===== config.mk =====
export PLATFORM = asap7
export DESIGN_NAME = vga_sync_gen
export DESIGN_NICKNAME = d
export VERILOG_FILES = /design/src/rtl/vga_pkg.sv /design/src/rtl/vga_axis_cnt.sv /design/src/rtl/vga_sync_gen.sv
export SDC_FILE = /design/constraint.sdc
export NUM_CORES = 1
export LEC_CHECK = 0
export ABC_AREA = 1
export BUFFER_PORTS_ARGS = -buffer_cell BUFx4_ASAP7_75t_R
export CORE_MARGIN = 1.5
export CORE_UTILIZATION = 45
export CORNER = TC
export DETAILED_ROUTE_END_ITERATION = 10
export PLACE_DENSITY = 0.71
export SKIP_CTS_REPAIR_TIMING = 1
export SKIP_LAST_GASP = 1
export SLEW_MARGIN = 25
export SYNTH_ARGS = -nofsm -noshare
export SYNTH_HDL_FRONTEND = slang
export SYNTH_SLANG_ARGS = --single-unit

===== constraint.sdc =====
# times in ps, capacitances in fF
create_clock -name clk -period 295 [get_ports clk]
set_clock_uncertainty 5 [all_clocks]
set_input_delay 59 -clock clk [delete_from_list [all_inputs] [get_ports clk]]
set_output_delay 59 -clock clk [all_outputs]
set_load 1 [all_outputs]

===== src/rtl/vga_pkg.sv =====
// Shared timing constants and helpers for the VGA raster generator.
// Defaults describe 640x480@60 with a 25 MHz pixel clock.
package vga_pkg;

    localparam int COORD_W = 10;

    localparam int DEF_H_ACTIVE = 640;
    localparam int DEF_H_FP     = 16;
    localparam int DEF_H_SYNC   = 96;
    localparam int DEF_H_BP     = 48;

    localparam int DEF_V_ACTIVE = 480;
    localparam int DEF_V_FP     = 10;
    localparam int DEF_V_SYNC   = 2;
    localparam int DEF_V_BP     = 33;

    // Pixels per line including blanking.
    function automatic int h_total(input int active, input int fp, input int sync, input int bp);
        return active + fp + sync + bp;
    endfunction

    // Lines per frame including blanking.
    function automatic int v_total(input int active, input int fp, input int sync, input int bp);
        return active + fp + sync + bp;
    endfunction

endpackage


===== src/rtl/vga_axis_cnt.sv =====
// One raster axis: wrapping position counter with active-window and sync
// decode. The decodes are computed from the next count so the registered
// sync flag lines up with the registered count in the same cycle.
module vga_axis_cnt
    import vga_pkg::*;
#(
    parameter int TOTAL    = 800,
    parameter int ACTIVE   = 640,
    parameter int SYNC_BEG = 656,
    parameter int SYNC_END = 751,
    parameter bit POL      = 1'b0
) (
    input  logic               clk_i,
    input  logic               rst_i,
    input  logic               en_i,
    output logic [COORD_W-1:0] cnt_o,
    output logic               wrap_o,
    output logic               active_nxt_o,
    output logic               sync_o
);

    // One extra bit so an edge value of 1024 does not alias to 0.
    localparam logic [COORD_W:0] LAST  = (COORD_W+1)'(TOTAL - 1);
    localparam logic [COORD_W:0] ACT   = (COORD_W+1)'(ACTIVE);
    localparam logic [COORD_W:0] S_BEG = (COORD_W+1)'(SYNC_BEG);
    localparam logic [COORD_W:0] S_END = (COORD_W+1)'(SYNC_END);

    logic [COORD_W-1:0] cnt_q, cnt_d;
    logic               sync_q, sync_d;
    logic               at_last;

    assign at_last = ({1'b0, cnt_q} == LAST);
    assign wrap_o  = en_i & at_last;

    // Next count and decodes of that next position.
    always_comb begin
        cnt_d = cnt_q;
        if (en_i) begin
            cnt_d = at_last ? '0 : cnt_q + 1'b1;
        end
        active_nxt_o = ({1'b0, cnt_d} < ACT);
        sync_d       = (({1'b0, cnt_d} >= S_BEG) && ({1'b0, cnt_d} <= S_END)) ? POL : ~POL;
    end

    // Reset parks the counter on its last position, outside sync.
    always_ff @(posedge clk_i or posedge rst_i) begin
        if (rst_i) begin
            cnt_q  <= COORD_W'(TOTAL - 1);
            sync_q <= ~POL;
        end else begin
            cnt_q  <= cnt_d;
            sync_q <= sync_d;
        end
    end

    assign cnt_o  = cnt_q;
    assign sync_o = sync_q;

endmodule


===== src/rtl/vga_sync_gen.sv =====
// VGA raster timing generator: pixel/line counters, active-video window,
// HS/VS pulses and line/frame start strobes, all registered and aligned.
// Optional macro VGA_PIX_DIV2_EN: pixel rate is clk/2 via an internal toggle.
module vga_sync_gen
    import vga_pkg::*;
#(
    parameter int H_ACTIVE = DEF_H_ACTIVE,
    parameter int H_FP     = DEF_H_FP,
    parameter int H_SYNC   = DEF_H_SYNC,
    parameter int H_BP     = DEF_H_BP,
    parameter int V_ACTIVE = DEF_V_ACTIVE,
    parameter int V_FP     = DEF_V_FP,
    parameter int V_SYNC   = DEF_V_SYNC,
    parameter int V_BP     = DEF_V_BP,
    parameter bit HS_POL   = 1'b0,
    parameter bit VS_POL   = 1'b0
) (
    input  logic               clk,
    input  logic               rst,
    output logic [COORD_W-1:0] x,
    output logic [COORD_W-1:0] y,
    output logic               video_on,
    output logic               hsync,
    output logic               vsync,
    output logic               line_start,
    output logic               frame_start,
    output logic               pix_stb
);

    localparam int H_TOTAL = h_total(H_ACTIVE, H_FP, H_SYNC, H_BP);
    localparam int V_TOTAL = v_total(V_ACTIVE, V_FP, V_SYNC, V_BP);

    if (H_TOTAL > 1024 || V_TOTAL > 1024) begin : g_bad_timing
        $error("vga_sync_gen: H_TOTAL and V_TOTAL must both be <= 1024");
    end

    logic pix_en;
    logic h_wrap, v_wrap;
    logic h_act_nxt, v_act_nxt;
    logic video_on_q, line_start_q, frame_start_q, pix_stb_q;

`ifdef VGA_PIX_DIV2_EN
    logic div_q;

    // Toggle flop: enable on every other clk, starting with the first edge.
    always_ff @(posedge clk or posedge rst) begin
        if (rst) div_q <= 1'b0;
        else     div_q <= ~div_q;
    end

    assign pix_en = ~div_q;
`else
    assign pix_en = 1'b1;
`endif

    vga_axis_cnt #(
        .TOTAL    (H_TOTAL),
        .ACTIVE   (H_ACTIVE),
        .SYNC_BEG (H_ACTIVE + H_FP),
        .SYNC_END (H_ACTIVE + H_FP + H_SYNC - 1),
        .POL      (HS_POL)
    ) u_h (
        .clk_i        (clk),
        .rst_i        (rst),
        .en_i         (pix_en),
        .cnt_o        (x),
        .wrap_o       (h_wrap),
        .active_nxt_o (h_act_nxt),
        .sync_o       (hsync)
    );

    // Vertical axis steps only when the line wraps.
    vga_axis_cnt #(
        .TOTAL    (V_TOTAL),
        .ACTIVE   (V_ACTIVE),
        .SYNC_BEG (V_ACTIVE + V_FP),
        .SYNC_END (V_ACTIVE + V_FP + V_SYNC - 1),
        .POL      (VS_POL)
    ) u_v (
        .clk_i        (clk),
        .rst_i        (rst),
        .en_i         (h_wrap),
        .cnt_o        (y),
        .wrap_o       (v_wrap),
        .active_nxt_o (v_act_nxt),
        .sync_o       (vsync)
    );

    // Registered window and strobes; strobes last exactly one clk because
    // the wrap terms are qualified by the pixel enable.
    always_ff @(posedge clk or posedge rst) begin
        if (rst) begin
            video_on_q    <= 1'b0;
            line_start_q  <= 1'b0;
            frame_start_q <= 1'b0;
            pix_stb_q     <= 1'b0;
        end else begin
            video_on_q    <= h_act_nxt & v_act_nxt;
            line_start_q  <= h_wrap;
            frame_start_q <= v_wrap;
            pix_stb_q     <= pix_en;
        end
    end

    assign video_on    = video_on_q;
    assign line_start  = line_start_q;
    assign frame_start = frame_start_q;
    assign pix_stb     = pix_stb_q;

endmodule


After elaboration in Yosys (flattened, before gate mapping) --
Cells that the tools add are included.
Word-level totals: bits in registers 26, logic and storage cells 27, output and inout port bits 26, bits of input ports 2
Cells by class: bitwise gates (word level) 2, reductions and logical operators 2, muxes and demuxes 5, eq/ne operators 2, magnitude comparators 6, add/sub/neg operators 2
Operator list (count):
- $mux W10 | 3
- $add A10 B1 Y10 const B | 2
- $eq A10 B10 Y1 const B | 2
- $ge A10 B10 Y1 const B | 1
- $ge A10 B9 Y1 const B | 1
- $le A10 B10 Y1 const B | 1
- $le A10 B9 Y1 const B | 1
- $lt A10 B10 Y1 const B | 1
- $lt A10 B9 Y1 const B | 1
- $and A1 B1 Y1 | 2
- $logic_and A1 B1 Y1 | 2
- $mux W1 | 2

Depth between registers and ports, before layout --
Gate-level depths: netlist of run 1.
depth in word-level cells 6, gate-level depth with buffers 10, depth with buffers taken out 10

Cells and area by module --
A second synthesis of run 1 with hierarchy kept.
Second synthesis, totals: cells, all modules 177, area total of the unflattened synthesis 25.311 µm²
By module, submodules not included:
- vga_axis_cnt at u_v | area each 12.349 µm², cells an instance 90, instances 1
- vga_axis_cnt at u_h | area each 11.037 µm², cells an instance 76, instances 1
- vga_sync_gen | area each 1.925 µm², cells an instance 11, instances 1

Least setup slack after synthesis of run 1 --
Ideal clock, no wire load.
path type register -> register, start register u_h.cnt_q[0], in the netlist u_h.cnt_o[0], end register u_v.sync_q, in the netlist u_v.sync_o, path slack 4.5 ps, library setup time 21.0 ps, clock period less this slack 290.5 ps, arrival 264.5 ps, stages on the path, launching flop included 8, path buffers 0, required time 269.0 ps, path through DFFASRHQNx1 NOR2x2 NAND2x2 NOR3x2 AND2x4 XOR2x2 NOR2x1 NAND2x2
On the way: longest elaborated chain between the ends 5, elaborated cells between the ends (all ways) 6, those cells by class 2 x order compare; 1 x eq/ne; 2 x mux; 1 x reduce/logical
RTL lines:
- from (decl) | line vga_axis_cnt.sv:28 | logic [COORD_W-1:0] cnt_q, cnt_d;
- from (signal assigned) | line vga_axis_cnt.sv:48 | cnt_q <= COORD_W'(TOTAL - 1);
- from (signal assigned) | line vga_axis_cnt.sv:51 | cnt_q <= cnt_d;
- $eq A10 B10 Y1 * | line vga_axis_cnt.sv:32 | assign at_last = ({1'b0, cnt_q} == LAST);
- via h_wrap | line vga_sync_gen.sv:38 | logic h_wrap, v_wrap;
- $mux W10 * | line vga_axis_cnt.sv:38 | if (en_i) begin
- $ge A10 B9 Y1 or $le A10 B9 Y1 (tied branches) | line vga_axis_cnt.sv:42 | sync_d = (({1'b0, cnt_d} >= S_BEG) && ({1'b0, cnt_d} <= S_END)) ? POL : ~POL;
- $logic_and A1 B1 Y1 * | line vga_axis_cnt.sv:42
- $mux W1 * | line vga_axis_cnt.sv:42
- via u_v.sync_d | line vga_axis_cnt.sv:29 | logic sync_q, sync_d;
- to (signal assigned) | line vga_axis_cnt.sv:49 | sync_q <= ~POL;
- to (signal assigned) | line vga_axis_cnt.sv:52 | sync_q <= sync_d;
- to (decl) | line vga_axis_cnt.sv:29
The timed path passes the listed nets; every way through them passes the cells marked *.

Final worst setup path of run 1 --
start register u_h.cnt_q[0], in the netlist u_h.cnt_o[0], end register video_on_q, in the netlist video_on
On the way: longest elaborated chain between the ends 4, elaborated cells between the ends (all ways) 7, those cells by class 1 x add/sub; 2 x order compare; 1 x eq/ne; 2 x mux; 1 x bitwise
RTL lines:
- $add A10 B1 Y10 or $eq A10 B10 Y1 (tied branches) | line vga_axis_cnt.sv:39, vga_axis_cnt.sv:32
- $mux W10, on equally long branches | line vga_axis_cnt.sv:39, vga_axis_cnt.sv:38
- $lt A10 B10 Y1 or $lt A10 B9 Y1 (tied branches) | line vga_axis_cnt.sv:41 | active_nxt_o = ({1'b0, cnt_d} < ACT);
- $and A1 B1 Y1 * | line vga_sync_gen.sv:98 | video_on_q <= h_act_nxt & v_act_nxt;
- to (signal assigned) | line vga_sync_gen.sv:98
- to (decl) | line vga_sync_gen.sv:40 | logic video_on_q, line_start_q, frame_start_q, pix_stb_q;
Mark *: on every way between the ends. The rest lies on a longest branch, timed or not.

==> impl_metrics.json, run 1 <==
{
  "slew_headroom_pct": 80.7,
  "yosysWarnings": 1,
  "wl_m4_um": 35,
  "top_usage_layer": "M2",
  "worst-path-max-fanout": 4,
  "final-hold-violation-count": 0,
  "vias": 1625,
  "cp_top_family": "simple AND/OR/NAND/NOR gates",
  "core_area_um2": 50.8,
  "globalplace.congestion": 0.516,
  "setup_tns_ps": 0,
  "dr_wl_m3_um": 211,
  "crit_chain": "NOR2x2 > BUFx3 > NAND3x1 > NOR2x1 > AO21x1 > NAND3x1 > OAI21x1 > NOR2x2",
  "wl_m2_um": 168,
  "die_w_um": 10.2,
  "port_buffers": 27,
  "drv_cap": 0,
  "grtUsagem2_pct": 11.7,
  "crit_path_max_incr_delay_ps": 76,
  "post_drt_wl_per_cell_um": 1.40,
  "outcome": "completed",
  "cts_made_buffers": 3,
  "cts_num_sinks": 26,
  "synth.yosys.seq_area_share_pct": 41.7,
  "synthCells": 172,
  "track_usage_pct": 5.12,
  "drtAntennaViolNets": 0,
  "clk_pin_slew_worst_paths_ps": 49,
  "crit_path_top_delay_cell": "DFFASRHQNx1",
  "overflow": 0,
  "num-nets-final": 254,
  "report.final.setup_viol": 0,
  "ys_ff_latch": 26,
  "fill_cells": 306,
  "final_area_um2": 31.5,
  "fin_crit_sh_pct": 96.0,
  "setup_slack_ps": 11.8,
  "crit_path_start_kind": "flip-flop",
  "syn_area_um2": 23.6,
  "drt-total-wl_um": 424,
  "critical_path_buf_inv_count": 1,
  "instances_no_fill": 303,
  "clk_latency_ps": 53,
  "endpoint_kind": "flip-flop",
  "avgSynthCellArea_um2": 0.137,
  "ctsHtreeMaxLevel": 1,
  "placementRows": 26,
  "drc": 0,
  "place_ws_ps": 10.5,
  "cts_max_path_buffers": 2,
  "clock.fmax_mhz": 3530,
  "viasPerCell": 5.36,
  "die_area_um2": 105,
  "grt_pass1_vias": 1460,
  "dp_hpwl_um": 342,
  "cts_tree": "built",
  "place_area_um2": 30.6,
  "initial_core_util_pct": 46.6,
  "leakagePower_nw": 29.3,
  "worst_ir_drop_vdd_mv": 1.38,
  "period_minus_slack_ps": 283,
  "crit_required_ps": 328,
  "grt_pass1_wl_um": 672,
  "firstDrtPassIters": 2,
  "grt_max_degree": 27,
  "area_growth_pct": 33.0,
  "critical_path_arrival_ps": 316,
  "clockRootBuffer": "BUFx2",
  "ys_types": 23,
  "slew_violations": 0,
  "worstMarginPinSlew_ps": 61.9,
  "antenna_cells": 0,
  "p_per_area_nw_per_um2": 3690,
  "use_m4_pct": 1.82,
  "drt-initial-drc-count": 10,
  "ios": 28,
  "m3_usage_pct": 10.0,
  "hp-class": "in2async",
  "critical_path_class": "reg2reg",
  "rsz0062_at_grt": "false",
  "die_h_um": 10.2,
  "holdWs_ps": 21.9,
  "placed_cells": 294,
  "drive_gt1_share_pct": 33.9
}
## state kept, by name, indices dropped and copies added (netlist names)
register     flops
u_h.cnt_o       10
u_v.sync_o       1
line_start       1
u_v.cnt_o       10
u_h.sync_o       1
pix_stb          1
video_on         1
frame_start      1
## cells in the final DEF (no fill, tap or decap), types with 7 or more instances in the layout
master and instances:
AND2x2 10, AND3x1 8, AOI21x1 8, BUFx3 19, BUFx4 27, DFFASRHQNx1 26
INVx1 35, NAND2x1 12, NOR2x1 26, NOR3x1 7, OAI21x1 7, TIEHIx1 27
XOR2x2 9
## layout make-up
cell class	count	area [µm²]	area share [%]
timing repair buffer	48	4.71	15.0
sequential	26	9.86	31.3
tap	52	1.52	4.82
inverter	38	1.75	5.56
clock buffer	3	0.219	0.695
clock inverter	1	0.0729	0.232
tie	27	1.18	3.75
multi-input combinational	108	12.2	38.6
## path summary, 6_finish.rpt
path / startpoint / endpoint / slack (ps) / cells after the start
setup / recovery: u_h.cnt_o[0] / video_on / 12 / 8
hold / removal: rst / u_v.cnt_o[8] / 22 / 3
setup reg to reg: u_h.cnt_o[0] / video_on / 12 / 8
hold reg to reg: u_h.cnt_o[0] / u_h.cnt_o[0] / 73 / 1
max in group asynchronous: rst / u_v.cnt_o[9] / 216 / 3
min in group clk: u_h.cnt_o[0] / u_h.cnt_o[0] / 73 / 1
## synth_stat cells
library cell	instances	area share, %
AOI21x1	8	3.9
OR2x2	1	0.37
AND4x1	2	0.86
NOR2x2	4	2.5
AO21x1	4	1.5
NAND3x1	4	2.7
AND2x4	1	0.62
NOR2x1	26	9.6
INVx2	1	0.25
INVx1	35	6.5
DFFASRHQNx1	26	42
NOR3x2	1	1.2
NAND2x1	12	4.4
INVx4	1	0.37
AND3x4	1	0.86
INVx3	1	0.31
NOR3x1	6	4.1
NAND2x2	3	1.8
TIEHIx1	1	0.18
AND3x1	8	3.0
XOR2x2	9	6.1
AND2x2	10	3.7
OAI21x1	7	3.5
## through the flow
step | utilization, % | total power, mW
after global placement | 60.2 | 0.0729
after CTS | 60.8 | 0.117
after floorplan | - | 0.0712
after global routing | 61.9 | 0.119
final | 61.9 | 0.116
after detailed placement | 60.2 | 0.0729
## power breakdown
group	switching [mW]	internal, mW	leakage (nW)
Clock	0.0337	0.0121	0.281
Combinational	0.00476	0.00116	24.9
Sequential	0.0000559	0.0644	4.11
Total	0.0386	0.0776	29.3
## cell families (layout without fill, tap and decap cells)
group | count (synthesis) | after routing | share of synthesized area, %
simple gates | 79 | 80 | 35.8
other cells | 1 | 27 | 0.185
xor+xnor | 9 | 9 | 6.10
compound gates | 19 | 19 | 8.88
buf+inv | 38 | 90 | 7.40
flops | 26 | 26 | 41.7
## worst reg2reg max path: stages, from the launching register on
cell	delay, ps
DFFASRHQNx1	76
NOR2x2	22
BUFx3	26
NAND3x1	30
NOR2x1	22
AO21x1	29
NAND3x1	27
OAI21x1	21
NOR2x2	11
## metal layers
| layer | up-vias | part of all wire, % |
|---|---|---|
| M1 | 651 | - |
| M7 | - | 0 |
| M6 | 0 | 0 |
| M4 | 18 | 8.3 |
| M5 | 0 | 2.1 |
| M3 | 75 | 50 |
| M2 | 881 | 40 |
Note: power is estimated with default switching activity, not from simulation.
==> run 2: changes to the inputs <==
CORE_UTILIZATION = 53   (was 45)
CTS_BUF_LIST = BUFx8_ASAP7_75t_R   (was not set)
GPL_TIMING_DRIVEN = 0   (was not set)
PLACE_DENSITY = 0.81   (was 0.71)
==> run 2 against run 1 <==
First-iteration DRC count did not move. Utilization grew 11 points. Global-route usage is 0.39 points higher. Clock power rose by 72%. Via count is 1.8% lower. Wire length shrank 3.5%. Worst setup slack worse by 12 ps. Fmax fell by 3.9%. Clock-buffer cell count grew 1. Largest cell class unchanged.
==> impl_metrics.json, run 2 (synthesized netlist as in run 1, its figures left out) <==
{
  "clk_pin_slew_worst_paths_ps": 18,
  "viasPerCell": 5.47,
  "grt_pass1_wl_um": 645,
  "layout.cells.most_common": "INVx1",
  "clockRootBuffer": "BUFx8",
  "reg2reg_slack_ps": 0.2,
  "track_usage_pct": 5.51,
  "overflow": 0,
  "drtAntennaViolNets": 0,
  "holdWs_ps": 41.8,
  "cts_tree": "built",
  "crit_path_start_kind": "flip-flop",
  "leakagePower_nw": 29.3,
  "setup_tns_ps": 0,
  "post_drt_wl_per_cell_um": 1.40,
  "setup_slack_ps": 0.247,
  "firstDrtPassIters": 2,
  "mostFrequentLayoutCells": "INVx1, TIEHIx1, BUFx4",
  "report.final.setup_viol": 0,
  "clk_latency_ps": 47,
  "ctsHtreeMaxLevel": 1,
  "num-nets-final": 247,
  "crit_required_ps": 332,
  "initial_core_util_pct": 54.9,
  "critical_path_depth": 9,
  "drc": 0,
  "ios": 28,
  "vias": 1596,
  "place_ws_ps": -17.0,
  "final-hold-violation-count": 0,
  "worst-path-max-fanout": 6,
  "utilization_pct": 72.9,
  "r2r_cells": 9,
  "core_area_um2": 43.0,
  "grt_max_degree": 27,
  "die_h_um": 9.68,
  "critical_path_arrival_ps": 332,
  "crit_path_max_incr_delay_ps": 76,
  "globalplace.congestion": 0.520,
  "slew_violations": 0,
  "worstMarginPinSlew_ps": 133,
  "area_growth_pct": 32.7,
  "drive_gt1_share_pct": 34.0,
  "period_minus_slack_ps": 295,
  "outcome": "completed",
  "crit_path_top_delay_cell": "DFFASRHQNx1",
  "port_buffers": 27,
  "cts_num_sinks": 26,
  "placementRows": 24,
  "grt_pass1_vias": 1425,
  "worst_ir_drop_vdd_mv": 1.91,
  "hp-class": "in2async",
  "cp_top_family": "simple AND/OR/NAND/NOR gates",
  "drt-initial-drc-count": 10,
  "drv_cap": 0,
  "crit_path_frequent_cell": "NOR2x2",
  "crit_chain": "NOR2x2 > NAND2x2 > NOR3x2 > BUFx6f > NOR2x1 > AND3x1 > INVx1 > NAND2x1 > NOR2x2",
  "dp_hpwl_um": 309,
  "cts_made_buffers": 3,
  "drt-total-wl_um": 409,
  "endpoint_kind": "flip-flop",
  "rsz0062_at_grt": "true",
  "critical_path_buf_inv_count": 2,
  "critical_path_class": "reg2reg",
  "die_w_um": 9.68,
  "cts_max_path_buffers": 2,
  "fin_crit_sh_pct": 99.9,
  "p_per_area_nw_per_um2": 4760,
  "clock.fmax_mhz": 3390,
  "antenna_cells": 0,
  "die_area_um2": 93.7,
  "slew_headroom_pct": 58.6
}
==> run 2: cell types whose count changed in the layout (fill, tap and decap cells not counted) <==
cell and delta:
INVx2 +1, BUFx8 +4, BUFx2 -3, BUFx3 -7, NOR2x1 -2, INVx3 -1, NOR3x1 -2, NOR2x2 +2
BUFx6f +1, INVx1 -1, NOR3x2 +1
==> run 2: layout make-up <==
| class | count | area (µm²) |
|---|---|---|
| well taps | 48 | 1.40 |
| clock buffers | 4 | 0.700 |
| fillers | 237 | 11.6 |
| repair buffers | 42 | 4.24 |
| tie cells | 27 | 1.18 |
| flip-flops and latches | 26 | 9.86 |
| inverters | 38 | 1.76 |
| multi-input cells | 107 | 12.2 |
==> run 2: metal layers <==
layer  GRT usage (%)  up-vias  wire length (µm)
M2              12.7      866               160
M6                 0        0                 0
M3              10.8       77               208
M5              1.62        0                10
M7                 0        -                 0
M4              1.74       19                30
M1                 -      634                 -
==> run 2: path summary, 6_finish.rpt <==
check                                   from      endpoint
worst max-delay path            u_h.cnt_o[0]      video_on
worst min-delay path                     rst    line_start
worst max register to register  u_h.cnt_o[0]      video_on
worst min register to register  u_h.cnt_o[0]  u_h.cnt_o[0]
max in group asynchronous                rst  u_v.cnt_o[9]
min in group clk                u_h.cnt_o[0]  u_h.cnt_o[0]
==> run 2: stage by stage <==
stage / cell area (µm²) / cells / power (mW)
floorplan: 24.8 / 198 / 0.0712
global placement: 28.9 / 273 / 0.0723
detailed placement: 29.0 / 273 / 0.0724
CTS: 29.7 / 277 / 0.150
global route: 31.4 / 292 / 0.152
finish: 31.4 / 292 / 0.149
==> run 2: worst register-to-register path: cells and delay by family, from the launching register on <==
family,cells,stage delay [ps]
AND/OR/NAND/NOR,7,169
flip-flops,1,76
buffers and inverters,2,41
==> run 2: power breakdown <==
group / internal, mW / total [mW] / switching, mW
Sequential: 0.0652 / 0.0652 / 0.0000581
Clock: 0.0461 / 0.0786 / 0.0325
Combinational: 0.000685 / 0.00548 / 0.00477
==> run 3: changes to the inputs <==
CORE_UTILIZATION = 55   (was 53)
clock period = 370 ps   (was 295 ps; I/O delays follow)
==> run 3 against run 2 <==
Utilization hardly changed. Worst hold slack better by 15 ps. Combinational power is 20% lower. Largest cell class unchanged. Sequential share of layout area is 1.9 points higher. Clock-buffer cell count stayed put. Global-route usage is 0.15 points higher. Cell area is 5.7% lower. Critical path depth is 2 lower. Die area is 2.5% lower. Flip-flop and latch count stayed put. Fmax is 5.5% lower. Non-clock buffer count is 15 lower.
==> impl_metrics.json, run 3 (synthesized netlist as in run 1, its figures left out) <==
{
  "slew_violations": 0,
  "worst-path-max-fanout": 10,
  "crit_path_frequent_cell": "NAND2x2",
  "multiInputGateArea_um2": 12.0,
  "area_growth_pct": 25.2,
  "crit_path_top_delay_cell": "DFFASRHQNx1",
  "seqCellArea_um2": 9.86,
  "pwr-share-clk_pct": 52.6,
  "report.final.setup_viol": 0,
  "drt-total-wl_um": 406,
  "leakagePower_nw": 25.5,
  "crit_required_ps": 395,
  "grt_pass1_vias": 1444,
  "cts_made_buffers": 3,
  "slew_headroom_pct": 58.7,
  "globalplace.congestion": 0.516,
  "hp-class": "in2async",
  "worst_ir_drop_vdd_mv": 2.25,
  "critical_path_class": "reg2reg",
  "die_w_um": 9.56,
  "rsz0062_at_grt": "false",
  "ctsHtreeMaxLevel": 1,
  "placementRows": 23,
  "fill_cells": 214,
  "outcome": "completed",
  "track_usage_pct": 5.66,
  "crit_path_max_incr_delay_ps": 76,
  "fin_crit_sh_pct": 84.3,
  "drc": 0,
  "firstDrtPassIters": 2,
  "crit_chain": "NOR2x2 > NAND2x2 > NOR3x2 > AND2x4 > XOR2x2 > NOR2x1 > NAND2x2",
  "cts_tree": "built",
  "initial_core_util_pct": 58.3,
  "drtAntennaViolNets": 0,
  "overflow": 0,
  "mostFrequentLayoutCells": "INVx1, TIEHIx1, BUFx4",
  "clk_pin_slew_worst_paths_ps": 18,
  "period_minus_slack_ps": 312,
  "post_drt_wl_per_cell_um": 1.48,
  "cts_max_path_buffers": 2,
  "holdWs_ps": 57.2,
  "crit_path_start_kind": "flip-flop",
  "grt_max_degree": 27,
  "num-nets-final": 232,
  "critical_path_arrival_ps": 337,
  "endpoint_kind": "flip-flop",
  "p_per_area_nw_per_um2": 4020,
  "dp_hpwl_um": 332,
  "timing.rr.start": "u_h.cnt_o[0]",
  "clk_latency_ps": 47,
  "ios": 28,
  "layout.cells.most_common": "INVx1",
  "power.share.switching_pct": 25.0,
  "die_h_um": 9.56,
  "drv_cap": 0,
  "worstMarginPinSlew_ps": 132,
  "cts_num_sinks": 26,
  "intPower_uw": 89.3,
  "antenna_cells": 0,
  "power.share.sequential_pct": 43.7,
  "die_area_um2": 91.3,
  "viasPerCell": 5.71,
  "final-hold-violation-count": 0,
  "clock.fmax_mhz": 3200,
  "setup_tns_ps": 0,
  "clockRootBuffer": "BUFx8",
  "crit_path_start": "u_h.cnt_o[0]",
  "port_buffers": 27,
  "vias": 1571,
  "grt_pass1_wl_um": 662,
  "share_comb_of_total_power_pct": 3.7,
  "core_area_um2": 40.6,
  "drive_gt1_share_pct": 28.4,
  "p_sw_uw": 29.7,
  "drt-initial-drc-count": 17
}
==> run 3: changes by cell type in the layout (fill, tap and decap cells not counted), sizes merged <==
cell and delta:
BUF -15
==> run 3: final cells by class <==
cell class | count | share of cell area [%]
multi-input combinational | 107 | 40.5
sequential | 26 | 33.3
timing repair buffer | 27 | 9.31
inverter | 38 | 5.96
tap | 46 | 4.53
tie | 27 | 3.99
clock buffer | 4 | 2.36
==> run 3: layer usage <==
metal  vias up  global-route usage [%]  wire, µm
M4          20                    1.69        30
M2         867                    12.5       149
M7           -                       0         0
M3          79                    12.2       215
M1         605                       -         -
M6           0                       0         0
M5           0                   0.851         9
==> run 3: power groups by stage <==
stage / Sequential [mW] / Combinational, mW / Clock [mW]
floorplan: 0.0535 / 0.00330 / 0
global placement: 0.0535 / 0.00419 / 0
detailed placement: 0.0535 / 0.00425 / 0
CTS: 0.0520 / 0.00425 / 0.0635
global route: 0.0520 / 0.00474 / 0.0652
finish: 0.0520 / 0.00436 / 0.0626
==> run 3: final timing paths <==
| path | end | slack (ps) | cells after the start |
|---|---|---|---|
| setup / recovery | u_v.sync_o | 58 | 7 |
| hold / removal | frame_start | 57 | 2 |
| setup reg to reg | u_v.sync_o | 58 | 7 |
| hold reg to reg | u_h.cnt_o[0] | 58 | 0 |
| max in group asynchronous | u_v.cnt_o[2] | 240 | 2 |
| min in group clk | u_h.cnt_o[0] | 58 | 0 |
==> run 3: metrics by stage <==
| stage | area, µm² | util (%) | setup WS, ps | std cells | power (mW) |
|---|---|---|---|---|---|
| after floorplan | 24.8 | - | 79.5 | 198 | 0.0568 |
| after global placement | 28.9 | 71.2 | 60.3 | 271 | 0.0577 |
| after detailed placement | 28.9 | 71.2 | 57.6 | 271 | 0.0577 |
| after CTS | 29.6 | 72.9 | 58.5 | 275 | 0.120 |
| after global routing | 29.6 | 72.9 | 49.0 | 275 | 0.122 |
| final | 29.6 | 72.9 | 58.0 | 275 | 0.119 |
==> run 3: worst max-delay path, delay by kind of cell (launching register included) <==
| kind | cells | cell delay [ps] |
|---|---|---|
| simple gates | 6 | 172 |
| flops | 1 | 76 |
| xor+xnor | 1 | 38 |
